[src/rtl/fp_to_int_converter.sv]
// fp_to_int_converter: multi-cycle FP32 -> INT32/UINT32 (fcvt.w.s / fcvt.wu.s).
// Decode, align, round, saturate; valid/ready on both sides.
//
// Ports:
//   clk, rst_n       clock, async active-low reset
//   in_valid/ready   operand handshake (fp_a, r_mode, is_unsigned)
//   out_valid/ready  result handshake (int_result, invalid, inexact)
//   r_mode           000 RNE, 001 RTZ, 010 RDN, 011 RUP, 100 RMM
//                    101..111 fall back to DFLT_RM
module fp_to_int_converter #(
  parameter logic [2:0] DFLT_RM = 3'b000
) (
  input  logic        clk,
  input  logic        rst_n,
  input  logic        in_valid,
  output logic        in_ready,
  input  logic [31:0] fp_a,
  input  logic [2:0]  r_mode,
  input  logic        is_unsigned,
  output logic        out_valid,
  input  logic        out_ready,
  output logic [31:0] int_result,
  output logic        invalid,
  output logic        inexact
);

  typedef enum logic [2:0] {
    IDLE,
    DECODE,
    ALIGN,
    ROUND,
    DONE
  } state_t;

  state_t state;

  // captured operand
  logic [31:0] a_q;
  logic [2:0]  rm_q;
  logic        uns_q;

  // decode results
  logic        s_q;
  logic [7:0]  e_q;
  logic [23:0] m_q;
  logic        nan_q;
  logic        inf_q;
  logic        zero_q;

  // align results
  logic [32:0] sh_q;
  logic        g_q;
  logic        st_q;
  logic        ovf_q;

  // decode combinational
  logic        d_zexp;
  logic [7:0]  d_e;
  logic [23:0] d_m;
  logic        d_nan;
  logic        d_inf;
  logic        d_zero;

  always_comb begin
    d_zexp = (a_q[30:23] == 8'd0);
    d_e    = d_zexp ? 8'd1 : a_q[30:23];
    d_m    = {~d_zexp, a_q[22:0]};
    d_nan  = (&a_q[30:23]) & (|a_q[22:0]);
    d_inf  = (&a_q[30:23]) & ~(|a_q[22:0]);
    d_zero = ~(|a_q[30:0]);
  end

  // align combinational: value = m * 2^(e-150)
  logic [32:0] al_sh;
  logic        al_g;
  logic        al_st;
  logic        al_ovf;
  logic [7:0]  rsh;
  logic [50:0] x;

  always_comb begin
    al_sh  = '0;
    al_g   = 1'b0;
    al_st  = 1'b0;
    al_ovf = 1'b0;
    rsh    = 8'd0;
    x      = '0;
    if (e_q >= 8'd159) begin
      // at least 2^32 for any normal mantissa
      al_ovf = 1'b1;
    end else if (e_q >= 8'd150) begin
      al_sh = {9'd0, m_q} << (e_q - 8'd150);
    end else begin
      // a 26-bit shift already pushes every
      // mantissa bit below the guard position
      rsh   = (e_q < 8'd124) ? 8'd26
                             : 8'd150 - e_q;
      x     = {m_q, 27'd0} >> rsh;
      al_sh = {9'd0, x[50:27]};
      al_g  = x[26];
      al_st = |x[25:0];
    end
  end

  // round and range check
  logic        lsb;
  logic        gs;
  logic        incr;
  logic [32:0] mag;
  logic        oor;
  logic [31:0] pos_sat;
  logic [31:0] neg_sat;
  logic [31:0] r_res;
  logic        r_inv;
  logic        r_inx;

  always_comb begin
    lsb = sh_q[0];
    gs  = g_q | st_q;
    case (rm_q)
      3'b001:  incr = 1'b0;
      3'b010:  incr = s_q & gs;
      3'b011:  incr = ~s_q & gs;
      3'b100:  incr = g_q;
      default: incr = g_q & (st_q | lsb);
    endcase
    mag = sh_q + {32'd0, incr};

    oor = ovf_q;
    if (uns_q) begin
      if (s_q) oor = oor | (mag != 33'd0);
      else     oor = oor | mag[32];
    end else begin
      if (s_q) oor = oor | (mag > 33'h0_8000_0000);
      else     oor = oor | (mag > 33'h0_7FFF_FFFF);
    end

    pos_sat = uns_q ? 32'hFFFF_FFFF : 32'h7FFF_FFFF;
    neg_sat = uns_q ? 32'h0000_0000 : 32'h8000_0000;

    r_res = '0;
    r_inv = 1'b0;
    r_inx = 1'b0;
    if (nan_q) begin
      r_res = pos_sat;
      r_inv = 1'b1;
    end else if (inf_q | oor) begin
      r_res = s_q ? neg_sat : pos_sat;
      r_inv = 1'b1;
    end else if (zero_q) begin
      r_res = '0;
    end else begin
      // unsigned negatives only get here with mag==0
      r_res = s_q ? (32'd0 - mag[31:0]) : mag[31:0];
      r_inx = gs;
    end
  end

  always_ff @(posedge clk or negedge rst_n) begin
    if (!rst_n) begin
      state      <= IDLE;
      in_ready   <= 1'b1;
      out_valid  <= 1'b0;
      int_result <= '0;
      invalid    <= 1'b0;
      inexact    <= 1'b0;
      a_q        <= '0;
      rm_q       <= 3'b000;
      uns_q      <= 1'b0;
      s_q        <= 1'b0;
      e_q        <= '0;
      m_q        <= '0;
      nan_q      <= 1'b0;
      inf_q      <= 1'b0;
      zero_q     <= 1'b0;
      sh_q       <= '0;
      g_q        <= 1'b0;
      st_q       <= 1'b0;
      ovf_q      <= 1'b0;
    end else begin
      unique case (state)
        IDLE: begin
          if (in_valid) begin
            a_q      <= fp_a;
            rm_q     <= (r_mode > 3'b100) ? DFLT_RM
                                          : r_mode;
            uns_q    <= is_unsigned;
            in_ready <= 1'b0;
            state    <= DECODE;
          end
        end
        DECODE: begin
          s_q    <= a_q[31];
          e_q    <= d_e;
          m_q    <= d_m;
          nan_q  <= d_nan;
          inf_q  <= d_inf;
          zero_q <= d_zero;
          state  <= ALIGN;
        end
        ALIGN: begin
          sh_q  <= al_sh;
          g_q   <= al_g;
          st_q  <= al_st;
          ovf_q <= al_ovf;
          state <= ROUND;
        end
        ROUND: begin
          int_result <= r_res;
          invalid    <= r_inv;
          inexact    <= r_inx;
          out_valid  <= 1'b1;
          state      <= DONE;
        end
        DONE: begin
          if (out_ready) begin
            out_valid <= 1'b0;
            in_ready  <= 1'b1;
            state     <= IDLE;
          end
        end
        default: begin
          out_valid <= 1'b0;
          in_ready  <= 1'b1;
          state     <= IDLE;
        end
      endcase
    end
  end

endmodule

[config.mk]
export PLATFORM = asap7
export DESIGN_NAME = fp_to_int_converter
export DESIGN_NICKNAME = d
export VERILOG_FILES = /design/src/rtl/fp_to_int_converter.sv
export SDC_FILE = /design/constraint.sdc
export NUM_CORES = 1
export LEC_CHECK = 0
export BUFFER_PORTS_ARGS = -buffer_cell BUFx4_ASAP7_75t_R
export CORE_ASPECT_RATIO = 0.8
export CORE_MARGIN = 1.5
export CORE_UTILIZATION = 35
export CORNER = TC
export CTS_BUF_LIST = BUFx4_ASAP7_75t_R BUFx8_ASAP7_75t_R
export CTS_CLUSTER_SIZE = 24
export DETAILED_ROUTE_END_ITERATION = 10
export PLACE_DENSITY_LB_ADDON = 0.2
export SYNTH_ARGS = -nofsm -noshare
export SYNTH_HDL_FRONTEND = slang
export SYNTH_SLANG_ARGS = --single-unit
[constraint.sdc]
# times in ps, capacitances in fF
create_clock -name clk -period 1180 [get_ports clk]
set_clock_uncertainty 5 [all_clocks]
set_input_delay 59 -clock clk [delete_from_list [all_inputs] [get_ports clk]]
set_output_delay 59 -clock clk [all_outputs]
set_load 2 [all_outputs]
After elaboration in Yosys (flattened, before gate mapping)
Index checks and enable logic that the tools add are counted.
{"block": "classes", "shifts": 2, "magnitude_cmp": 6, "n_reduce_logical": 13, "eq_ne": 10, "mux": 34, "bitwise_logic": 18, "add_sub_neg": 4}
{"cell": "32-bit 2-to-1 mux", "count": 7}
{"cell": "33-bit 2-to-1 mux", "count": 2}
{"cell": "51-bit by 8-bit >> shifter with 51-bit output", "count": 1}
{"cell": "33-bit by 1-bit adder with 33-bit output", "count": 1}
{"cell": "33-bit by 31-bit > comparator with 1-bit output (second input constant)", "count": 1}
{"cell": "33-bit by 32-bit > comparator with 1-bit output (second input constant)", "count": 1}
{"cell": "33-bit nonzero test", "count": 1}
{"cell": "24-bit by 8-bit << shifter with 33-bit output", "count": 1}
{"cell": "1-bit by 32-bit subtractor with 32-bit output (first input constant)", "count": 1}
{"cell": "31-bit OR reduction", "count": 1}
{"cell": "26-bit OR reduction", "count": 1}
{"cell": "23-bit OR reduction", "count": 1}
{"cell": "8-bit >= comparator (second input constant)", "count": 2}
{"cell": "1-bit 2-to-1 mux", "count": 16}
{"cell": "8-bit 2-to-1 mux", "count": 2}
{"cell": "3-bit case mux with 5 select lines", "count": 1}
{"cell": "3-bit by 2-bit equality test with 1-bit output (second input constant)", "count": 4}
{"cell": "3-bit 2-to-1 mux", "count": 3}
{"cell": "8-bit logical NOT", "count": 1}
{"cell": "8-bit by 7-bit less-than comparator with 1-bit output (second input constant)", "count": 1}
{"cell": "8-bit AND reduction", "count": 1}
{"cell": "8-bit subtractor (first input constant)", "count": 1}
{"cell": "8-bit subtractor (second input constant)", "count": 1}
{"cell": "1-bit bitwise OR", "count": 7}
{"cell": "12 further kinds", "count": 28}
{"block": "totals", "register_bits": 147, "elab_cells": 106, "out_inout_bits": 36}

Longest topological paths before layout
Gate-level depths: netlist (run 1).
{"block": "logic_depth", "ltp_word": 11, "ltp_mapped": 15}

Worst setup path after synthesis (run 1)
Ideal clock, no wire load.
{"block": "synth_path", "kind": "flip-flop to flip-flop", "from": "register sh_q[9]", "to": "register int_result[27]", "setup_time_ps": 19.0, "required_ps": 1156.0, "slack_ps": 699.1, "path_stages_with_launch": 12, "synth_period_minus_slack_ps": 480.9, "t_arrival_ps": 456.9, "n_path_buf": 1, "cell_sequence": "DFFASRHQNx1 OR4x1 OR4x1 OR5x1 NOR2x1 AO21x1 AND3x1 AND5x2 OR2x2 OA21x2 BUFx6f AO22x2"}
{"block": "synth_via", "elab_chain_len": 8, "elab_cells_between_ends": 17, "cone_classes": "add/sub (2); order compare (2); mux (7); bitwise (5); reduce/logical (1)"}
{"element": "from (decl)", "line_no": "51", "source": "logic [32:0] sh_q;"}
{"element": "from (signal assigned)", "line_no": "202", "source": "sh_q <= al_sh;"}
{"element": "33-bit by 1-bit adder with 33-bit output *", "line_no": "127", "source": "mag = sh_q + {32'd0, incr};"}
{"element": "33-bit by 31-bit > comparator with 1-bit output, or another cell as far along", "line_no": "135", "source": "else oor = oor | (mag > 33'h0_7FFF_FFFF);"}
{"element": "1-bit bitwise OR, on equally long branches", "line_no": "135, 131, 134"}
{"element": "1-bit 2-to-1 mux, on equally long branches", "line_no": "134, 131"}
{"element": "1-bit 2-to-1 mux", "line_no": "130", "source": "if (uns_q) begin"}
{"element": "1-bit bitwise OR", "line_no": "147", "source": "end else if (inf_q | oor) begin"}
{"element": "32-bit 2-to-1 mux *", "line_no": "147"}
{"element": "32-bit 2-to-1 mux *", "line_no": "144", "source": "if (nan_q) begin"}
{"element": "to (signal assigned)", "line_no": "209", "source": "int_result <= r_res;"}
{"element": "to (decl)", "line_no": "22", "source": "output logic [31:0] int_result,"}
Mark *: on every way between the ends. The rest lies on a longest branch, timed or not.
A chain may end at the register's enable or synchronous reset.

Worst setup path in the final report (run 1)
{"block": "layout_path", "from": "register s_q", "to": "register int_result[30]"}
{"block": "layout_via", "elab_chain_len": 11, "elab_cells_between_ends": 22, "cone_classes": "add/sub (2); order compare (2); mux (9); bitwise (8); reduce/logical (1)"}
{"element": "from (decl)", "line_no": "43", "source": "logic s_q;"}
{"element": "from (signal assigned)", "line_no": "193", "source": "s_q <= a_q[31];"}
{"element": "1-bit inverter", "line_no": "123", "source": "3'b011: incr = ~s_q & gs;"}
{"element": "1-bit bitwise AND", "line_no": "123"}
{"element": "1-bit case mux with 4 select lines", "line_no": "120", "source": "case (rm_q)"}
{"element": "33-bit by 1-bit adder with 33-bit output", "line_no": "127"}
{"element": "33-bit by 31-bit > comparator with 1-bit output, or another cell as far along", "line_no": "135"}
{"element": "1-bit bitwise OR, on equally long branches", "line_no": "135, 131, 134"}
{"element": "1-bit 2-to-1 mux, on equally long branches", "line_no": "134, 131"}
{"element": "1-bit 2-to-1 mux", "line_no": "130"}
{"element": "1-bit bitwise OR", "line_no": "147"}
{"element": "32-bit 2-to-1 mux *", "line_no": "147"}
{"element": "32-bit 2-to-1 mux *", "line_no": "144"}
Marked as above.

==> results of run 1 <==
metrics by stage:
stage / hold WS, ps / instance area, um^2 / util / instances
final: 8.12 / 191 / 0.389 / 1658
after global routing: 1.47 / 191 / 0.389 / 1658
after CTS: 0.270 / 191 / 0.388 / 1657
after detailed placement: 54.9 / 186 / 0.377 / 1625
after global placement: 54.0 / 186 / 0.377 / 1625
after floorplan: 27.3 / 181 / - / 1496
what timing repair did:
item,in CTS,in global routing
hold buffers,0,1
setup buffers,0,0
hold endpoints to repair,0,1
layout by cell type, fill, tap and decap left out, drive strengths merged, types with 40 or more instances in the layout:
cell | synthesis | routed
DFFASRHQN | 146 | 146
OR2 | 40 | 40
TIEHI | 1 | 146
AO22 | 52 | 52
XNOR2 | 45 | 45
AND2 | 84 | 84
NAND2 | 80 | 80
OA21 | 88 | 88
BUF | 101 | 103
NOR2 | 56 | 56
INV | 121 | 131
AO21 | 200 | 200
AND3 | 54 | 54
state kept, by name, indices dropped and copies added (netlist names), 3 cells and up:
name / flops
state: 3
sh_q: 32
a_q: 32
int_result: 32
rm_q: 3
m_q: 24
e_q: 8
routing by layer:
| layer | routed length [um] | GRT usage | up-vias |
|---|---|---|---|
| M7 | 0 | 0 | - |
| M6 | 1 | 0 | 0 |
| M5 | 73 | 0.0167 | 4 |
| M4 | 444 | 0.0254 | 78 |
| M3 | 1960 | 0.144 | 807 |
| M2 | 1960 | 0.217 | 7612 |
| M1 | - | - | 4974 |
kinds of logic after synthesis:
group,Yosys count,share of synthesized area
compound gates,524,0.344
simple gates,404,0.213
buf+inv,222,0.0765
flops,146,0.317
xor+xnor,53,0.0488
fa+ha+maj,1,0.000752
other cells,1,0.000251
area by class of cell:
type                       count  area [um^2]
inverter                     121         5.29
timing repair buffer          85         8.57
tie                          146         6.39
clock inverter                14         2.33
sequential                   146         55.3
multi-input combinational    982          106
clock buffer                  18         3.15
fill                        2472          301
tap                          146         4.26
how the worst max path moves through the flow:
stage,slack (ps),cells past startpoint,startpoint,end
floorplan,699,11,sh_q[9]$_DFFE_PN0P_,int_result[27]$_DFFE_PN0P_
detailed placement,539,11,s_q$_DFFE_PN0P_,int_result[30]$_DFFE_PN0P_
finish,524,11,s_q$_DFFE_PN0P_,int_result[30]$_DFFE_PN0P_
CTS,529,11,s_q$_DFFE_PN0P_,int_result[30]$_DFFE_PN0P_
global placement,544,11,s_q$_DFFE_PN0P_,int_result[30]$_DFFE_PN0P_
global route,502,11,s_q$_DFFE_PN0P_,int_result[30]$_DFFE_PN0P_
==> impl_metrics.csv, run 1 <==
group,metric,value,unit
place,port_buffers,75,
setup_path,path_delay_family,"simple AND/OR/NAND/NOR gates",
timing,finalWorstSetupSlack,524,ps
place,dp_hpwl,3370,um
setup_path,startpoint_type,"flop",
clock_tree,ctsLongestPathBuffers,2,
clock_tree,clk_pin_slew,19,ps
finish,nets,1539,
logic_synthesis,synth_area,174,um^2
setup_path,arrival,713,ps
min_path,hold_depth,2,
logic_synthesis,ys_warn_count,1,
logic_synthesis,ys_ff_latch,146,
clock_tree,cts_tree,"done",
setup_path,crit_path_max_incr_delay,71,ps
setup_path,crit_path_max_fanout,39,
finish,num_antenna_cells,0,
die,die_x,28.0,um
logic_synthesis,synth.most_common_cell,"AO21x1",
finish,drive_above_1_share,0.316,
setup_path,r2r_cells,11,
clock_tree,insertion_delay,72,ps
die,core_area,492,um^2
drt,dr.pass1.iters,4,
status,outcome,"finished clean",
setup_path,crit_type,"reg2reg",
min_path,worstHoldStart,"fp_a[17]",
timing,min_period,656,ps
timing,slew_headroom,0.165,
grt,grt_pass1_wl,6720,um
grt,grt_overflow_total,0,
clock_tree,ctsHtreeMaxLevel,4,
timing,fmaxAchievable,1.52,GHz
timing,setup-violations-final,0,
setup_path,r2r-end,"int_result[30]$_DFFE_PN0P_",
setup_path,regToRegStartpoint,"s_q$_DFFE_PN0P_",
timing,finalCritPeriodShare,0.556,
timing,final-hold-violation-count,0,
logic_synthesis,synthFlopType,"DFFASRHQNx1",
place,pre_cts_slack,539,ps
clock_tree,cts_resized,0,
logic_synthesis,synthArstFlopShare,1.00,
die,die_area,642,um^2
setup_path,critical_path_buf_inv_count,1,
logic_synthesis,yosysSeqAreaShare,0.317,
grt,grt_util_all_layers,0.0820,
drt,ant_nets,0,
logic_synthesis,synth_top_area_frac,0.317,
die,row_count,73,
drt,wire_per_inst,2.68,um
setup_path,crit_required,1236,ps
logic_synthesis,synth_common_cells,"200 x AO21x1, 146 x DFFASRHQNx1, 121 x INVx1, 90 x BUFx2, 88 x OA21x2",
logic_synthesis,netlist_instances,1351,
drt,vias_per_cell,8.13,
drt,num_vias,13475,
grt,grt_max_degree,80,
clock_tree,numCtsBuffers,17,
place,place.gp.congestion,0.611,
die,io_pins,76,
min_path,hold_end,"a_q[17]$_DFFE_PN0P_",
grt,grt_pass1_vias,11742,
logic_synthesis,synth_area_leaders,"DFFASRHQNx1 32%, AO21x1 10%, OA21x2 5.1%",
clock_tree,root_buffer,"BUFx8",
min_path,hp-class,"in2reg",
die,initial_core_util,0.355,
timing,rsz0062_at_grt,"false",
die,die_h,23.0,um
setup_path,path_cells,"BUFx3, XOR2x2, AND4x1, OR3x1, OR5x1, AOI22x1, AND4x1, AO31x2, OAI21x1, OR4x1, AO22x2",
timing,worst_pin_slew,267,ps
setup_path,cp_slowest_cell,"AND4x1",
finish,areaGrowthSynthToFinish,9.52,%
job,maxCapViolCount,0,
drt,wl,4440,um
timing,tns,0,ps
setup_path,end_kind,"flop",
clock_tree,clock_sinks,146,
drt,drc,0,
logic_synthesis,yosys.area.top_type,"DFFASRHQNx1",
logic_synthesis,synth_cell_types,42,
logic_synthesis,syn_area_per_cell,0.129,um^2
setup_path,cpMostUsedCell,"AND4x1",
drt,drt-initial-drc-count,399,
setup_path,reg2reg_slack,524,ps
timing,slew_violations,0,
Power of run 1 is left out: the tool's default activity adds up to more than one toggle a clock period on the data nets, which glitch-free logic cannot reach.
==> run 2, diff against run 1 <==
==> constraint.sdc (replaced) <==
# times in ps, capacitances in fF
create_clock -name clk -period 618 [get_ports clk]
set_clock_uncertainty 5 [all_clocks]
set_input_delay 30.9 -clock clk [delete_from_list [all_inputs] [get_ports clk]]
set_output_delay 30.9 -clock clk [all_outputs]
set_load 2 [all_outputs]
==> run 2 against run 1 <==
Compared with the run above: routed wire length up 1.4%; first-iteration DRC count grew 11%; register-to-register slack worse by 480 ps; via count rose by 2.9%; worst setup slack lost 480 ps; die area unchanged; sequential cell count is the same.
==> impl_metrics.csv, run 2 (synthesis results as in run 1) <==
group,metric,value,unit
status,outcome,"finished clean",
finish,final_cell_mix,"200 x AO21x1, 146 x DFFASRHQNx1, 146 x TIEHIx1, 121 x INVx1, 88 x OA21x2",
grt,grt_util_all_layers,0.0838,
timing,final-hold-violation-count,0,
clock_tree,insertion_delay,71,ps
timing,fmaxAchievable,1.73,GHz
drt,highest_layer,"M6",
setup_path,crit_path_max_fanout,31,
setup_path,arrival,621,ps
die,die_h,23.0,um
timing,slew_violations,0,
clock_tree,numCtsBuffers,17,
drt,wl_m2,2020,um
die,initial_core_util,0.355,
setup_path,end_kind,"flop",
die,row_count,73,
clock_tree,clk_pin_slew,18,ps
setup_path,crit_required,661,ps
drt,drc,0,
finish,nets,1627,
finish,n_fill_cell,2498,
finish,areaGrowthSynthToFinish,13.7,%
drt,m3_length,1950,um
setup_path,crit_type,"reg2reg",
timing,rsz0062_at_grt,"false",
grt,grt_pass1_wl,6900,um
timing,worst_pin_slew,271,ps
finish,seq_area,55.3,um^2
setup_path,reg2reg_slack,40,ps
drt,dr.pass1.iters,4,
grt,grt_pass1_vias,12143,
finish,drive_above_1_share,0.354,
drt,drt-initial-drc-count,444,
clock_tree,ctsHtreeMaxLevel,4,
timing,tns,0,ps
die,io_pins,76,
clock_tree,root_buffer,"BUFx8",
drt,ant_nets,0,
place,port_buffers,75,
die,die_x,28.0,um
clock_tree,clock_sinks,146,
grt,grt_max_degree,59,
die,die_area,642,um^2
finish,layout_commonest_cell,"AO21x1",
place,place_area,187,um^2
drt,vias_per_cell,7.94,
drt,wl_m4,453,um
die,core_area,492,um^2
timing,finalCritPeriodShare,0.935,
job,maxCapViolCount,0,
grt,grt_overflow_total,0,
timing,min_period,578,ps
place,place.gp.congestion,0.590,
setup_path,cp_slowest_cell,"DFFASRHQNx1",
drt,wire_per_inst,2.58,um
setup_path,regToRegStartpoint,"rm_q[0]$_DFFE_PN0P_",
timing,setup-violations-final,0,
drt,wl,4510,um
setup_path,path_cells,"XNOR2x2, OR4x1, AND3x1, OR3x1, AOI22x1, AND4x1, AO31x2, OR2x2, OA21x2, AO22x2",
place,dp_hpwl,3470,um
setup_path,r2r-end,"int_result[7]$_DFFE_PN0P_",
timing,slew_headroom,0.154,
finish,top_regs,"a_q: 32 flops, int_result: 32 flops, sh_q: 32 flops",
clock_tree,postCtsSetupBuffers,0,
finish,multi_input_area,106,um^2
min_path,hp-class,"in2reg",
min_path,worstHoldStart,"out_ready",
finish,num_antenna_cells,0,
clock_tree,ctsLongestPathBuffers,2,
clock_tree,cts_resized,0,
clock_tree,cts_tree,"done",
setup_path,crit_path_max_incr_delay,77,ps
min_path,hold_depth,4,
setup_path,startpoint_type,"flop",
setup_path,r2r_cells,10,
drt,num_vias,13864,
min_path,hold_end,"state[2]$_DFFE_PN0P_",
finish,final_area,198,um^2
## run 2: changes by cell type in the layout (fill, tap and decap cells not counted), sizes merged
cell     change
CKINVDC      +2
BUF         +89
INV          -3
## run 2: area by class of cell
| class | instances | share of cell area |
|---|---|---|
| repair buffers | 173 | 0.0778 |
| flip-flops and latches | 146 | 0.279 |
| tie cells | 146 | 0.0322 |
| well taps | 146 | 0.0215 |
| inverters | 121 | 0.0267 |
| multi-input cells | 982 | 0.533 |
| clock buffers | 19 | 0.0168 |
| clock inverters | 13 | 0.0133 |
## run 2: per-stage QoR
stage	utilization	instances	hold WS, ps	setup WS (ps)
2_1_floorplan	-	1496	-0.768	137
3_3_place_gp	0.381	1643	42.9	60.8
3_5_place_dp	0.381	1643	42.0	53.3
4_1_cts	0.403	1745	0.592	54.5
5_1_grt	0.403	1746	4.88	28.2
6_report	0.403	1746	10.1	40.4
## run 2: worst max path at each step
stage	end	slack, ps	start	cells past startpoint
after CTS	int_result[7]$_DFFE_PN0P_	54	rm_q[0]$_DFFE_PN0P_	10
after floorplan	int_result[27]$_DFFE_PN0P_	137	sh_q[9]$_DFFE_PN0P_	11
after global routing	int_result[7]$_DFFE_PN0P_	28	rm_q[0]$_DFFE_PN0P_	10
after global placement	int_result[7]$_DFFE_PN0P_	61	rm_q[0]$_DFFE_PN0P_	10
final	int_result[7]$_DFFE_PN0P_	40	rm_q[0]$_DFFE_PN0P_	10
after detailed placement	int_result[9]$_DFFE_PN0P_	53	rm_q[0]$_DFFE_PN0P_	10
## run 2: worst max-delay path, delay by kind of cell (launching register included)
kind / cells / cell delay, ps
AND/OR/NAND/NOR: 5 / 238
AO/OA/AOI/OAI: 4 / 173
XOR/XNOR: 1 / 43
flip-flops: 1 / 77
## run 2: metal layers
| metal | track usage | vias up |
|---|---|---|
| M7 | 0 | - |
| M6 | 0 | 0 |
| M5 | 0.0173 | 4 |
| M4 | 0.0293 | 81 |
| M3 | 0.145 | 771 |
| M2 | 0.221 | 7858 |
| M1 | - | 5150 |
## run 2: repair_timing
action | 4_1_cts | 5_1_grt
hold buffers | 70 | 1
endpoints found under the setup margin | 0 | 0
endpoints found under the hold margin | 64 | 1
Power of run 2 is left out for the same reason.
==> run 3, diff against run 2 <==
--- a/config.mk
+++ b/config.mk
@@ -13,7 +13,7 @@
 export CTS_BUF_LIST = BUFx4_ASAP7_75t_R BUFx8_ASAP7_75t_R
 export CTS_CLUSTER_SIZE = 24
 export DETAILED_ROUTE_END_ITERATION = 10
-export PLACE_DENSITY_LB_ADDON = 0.2
+export PLACE_DENSITY = 0.65
 export SYNTH_ARGS = -nofsm -noshare
 export SYNTH_HDL_FRONTEND = slang
 export SYNTH_SLANG_ARGS = --single-unit
==> constraint.sdc (replaced) <==
# times in ps, capacitances in fF
create_clock -name clk -period 515 [get_ports clk]
set_clock_uncertainty 5 [all_clocks]
set_input_delay 25.75 -clock clk [delete_from_list [all_inputs] [get_ports clk]]
set_output_delay 25.75 -clock clk [all_outputs]
set_load 2 [all_outputs]
==> run 3 against run 2 <==
Compared with the run above: critical path depth rose by 1; final cell count is 2.5% higher; non-clock buffer count is 44 higher; fmax up 14%; via count rose by 1.4%; worst setup slack lost 30 ps; sequential share of layout area fell by 0.51 points; cell area rose by 1.9%; count of clock-buffer cells in the layout down 2; sequential cell count unchanged; core utilization is 0.75 points higher; register-to-register slack lost 30 ps.
==> impl_metrics.csv, run 3 (synthesis results as in run 1) <==
group,metric,value,unit
drt,drt-initial-drc-count,350,
setup_path,crit_required,558,ps
place,dp_hpwl,3410,um
timing,final-hold-violation-count,0,
finish,drive_above_1_share,0.372,
grt,grt_overflow_total,0,
setup_path,arrival,548,ps
die,die_h,23.0,um
finish,top_regs,"a_q: 32 flops, int_result: 32 flops, sh_q: 32 flops",
grt,grt_util_all_layers,0.0816,
drt,wire_per_inst,2.46,um
die,row_count,73,
setup_path,r2r_cells,11,
finish,nets,1671,
setup_path,crit_path_max_fanout,31,
setup_path,cp_slowest_cell,"DFFASRHQNx1",
drt,vias_per_cell,7.85,
drt,wl,4400,um
place,place.gp.congestion,0.588,
finish,areaGrowthSynthToFinish,15.8,%
die,die_area,642,um^2
clock_tree,clk_pin_slew,19,ps
setup_path,end_kind,"flop",
clock_tree,ctsLongestPathBuffers,2,
timing,slew_violations,0,
drt,dr.pass1.iters,5,
drt,drc,0,
timing,fmaxAchievable,1.98,GHz
clock_tree,cts_tree,"done",
die,io_pins,76,
clock_tree,root_buffer,"BUFx8",
clock_tree,insertion_delay,73,ps
finish,n_fill_cell,2379,
job,maxCapViolCount,0,
drt,ant_nets,0,
clock_tree,clock_sinks,146,
timing,tns,0,ps
clock_tree,numCtsBuffers,17,
die,core_area,492,um^2
die,initial_core_util,0.355,
grt,grt_pass1_vias,12332,
die,die_x,28.0,um
setup_path,crit_type,"reg2reg",
place,port_buffers,75,
finish,layout_commonest_cell,"AO21x1",
setup_path,path_cells,"INVx1, AND4x1, OR3x1, OR5x1, AOI22x1, AND3x2, AND5x2, OR2x2, OA21x2, BUFx6f, AO22x2",
min_path,hp-class,"in2reg",
finish,num_antenna_cells,0,
status,outcome,"finished clean",
timing,setup-violations-final,0,
timing,rsz0062_at_grt,"false",
drt,num_vias,14053,
timing,min_period,505,ps
timing,slew_headroom,0.157,
finish,final_cell_mix,"200 x AO21x1, 146 x DFFASRHQNx1, 146 x TIEHIx1, 121 x INVx1, 88 x OA21x2",
clock_tree,ctsHtreeMaxLevel,4,
timing,worst_pin_slew,270,ps
timing,finalCritPeriodShare,0.980,
min_path,hold_depth,4,
setup_path,startpoint_type,"flop",
setup_path,crit_path_max_incr_delay,85,ps
grt,grt_max_degree,57,
grt,grt_pass1_wl,6770,um
==> run 3: layer usage <==
| layer | up-vias | track usage | wire length (um) |
|---|---|---|---|
| M7 | - | 0 | 0 |
| M6 | 0 | 0 | 0 |
| M5 | 0 | 0.0134 | 56 |
| M4 | 64 | 0.0239 | 468 |
| M3 | 853 | 0.154 | 2040 |
| M2 | 7897 | 0.208 | 1840 |
| M1 | 5239 | - | - |
==> run 3: path summary, 6_finish.rpt <==
kind | start | to | slack, ps
worst max-delay path | rm_q[2]$_DFFE_PN0P_ | int_result[6]$_DFFE_PN0P_ | 10
min in group asynchronous | rst_n | a_q[30]$_DFFE_PN0P_ | 7
worst min-delay path | r_mode[2] | rm_q[0]$_DFFE_PN0P_ | 5
worst min register to register | m_q[23]$_DFFE_PN0P_ | m_q[23]$_DFFE_PN0P_ | 56
max in group asynchronous | rst_n | a_q[23]$_DFFE_PN0P_ | 373
worst max register to register | rm_q[2]$_DFFE_PN0P_ | int_result[6]$_DFFE_PN0P_ | 10
==> run 3: stage by stage <==
| step | instance area, um^2 | hold slack, ps | setup WS [ps] | utilization | instances |
|---|---|---|---|---|---|
| after floorplan | 181 | -5.92 | 34.1 | - | 1496 |
| after global placement | 191 | 52.0 | 18.8 | 0.388 | 1680 |
| after detailed placement | 191 | 51.7 | 8.92 | 0.388 | 1680 |
| after CTS | 202 | 0.425 | 7.26 | 0.411 | 1789 |
| after global routing | 202 | 2.03 | 1.15 | 0.411 | 1790 |
| final | 202 | 5.00 | 10.3 | 0.411 | 1790 |
==> run 3: cell type report <==
class	instances	area (um^2)	share of cell area
multi-input combinational	982	106	0.523
sequential	146	55.3	0.274
timing repair buffer	217	19.3	0.0955
tie	146	6.39	0.0316
inverter	121	5.29	0.0262
tap	146	4.26	0.0211
clock buffer	17	2.97	0.0147
clock inverter	15	2.77	0.0137
==> run 3: worst max-delay path, delay by kind of cell (launching register included) <==
family | cells | cell delay, ps
AOI/OAI and AO/OA | 3 | 84
DFF | 1 | 85
buffers and inverters | 2 | 48
and+or+nand+nor | 6 | 246
==> run 3: timing repair <==
| item | CTS | global route |
|---|---|---|
| setup buffers | 0 | 1 |
| endpoints found under the setup margin | 0 | 27 |
| hold buffers | 77 | 0 |
| resized for setup | 0 | 2 |
| endpoints found under the hold margin | 91 | 0 |
Power of run 3 is left out for the same reason.
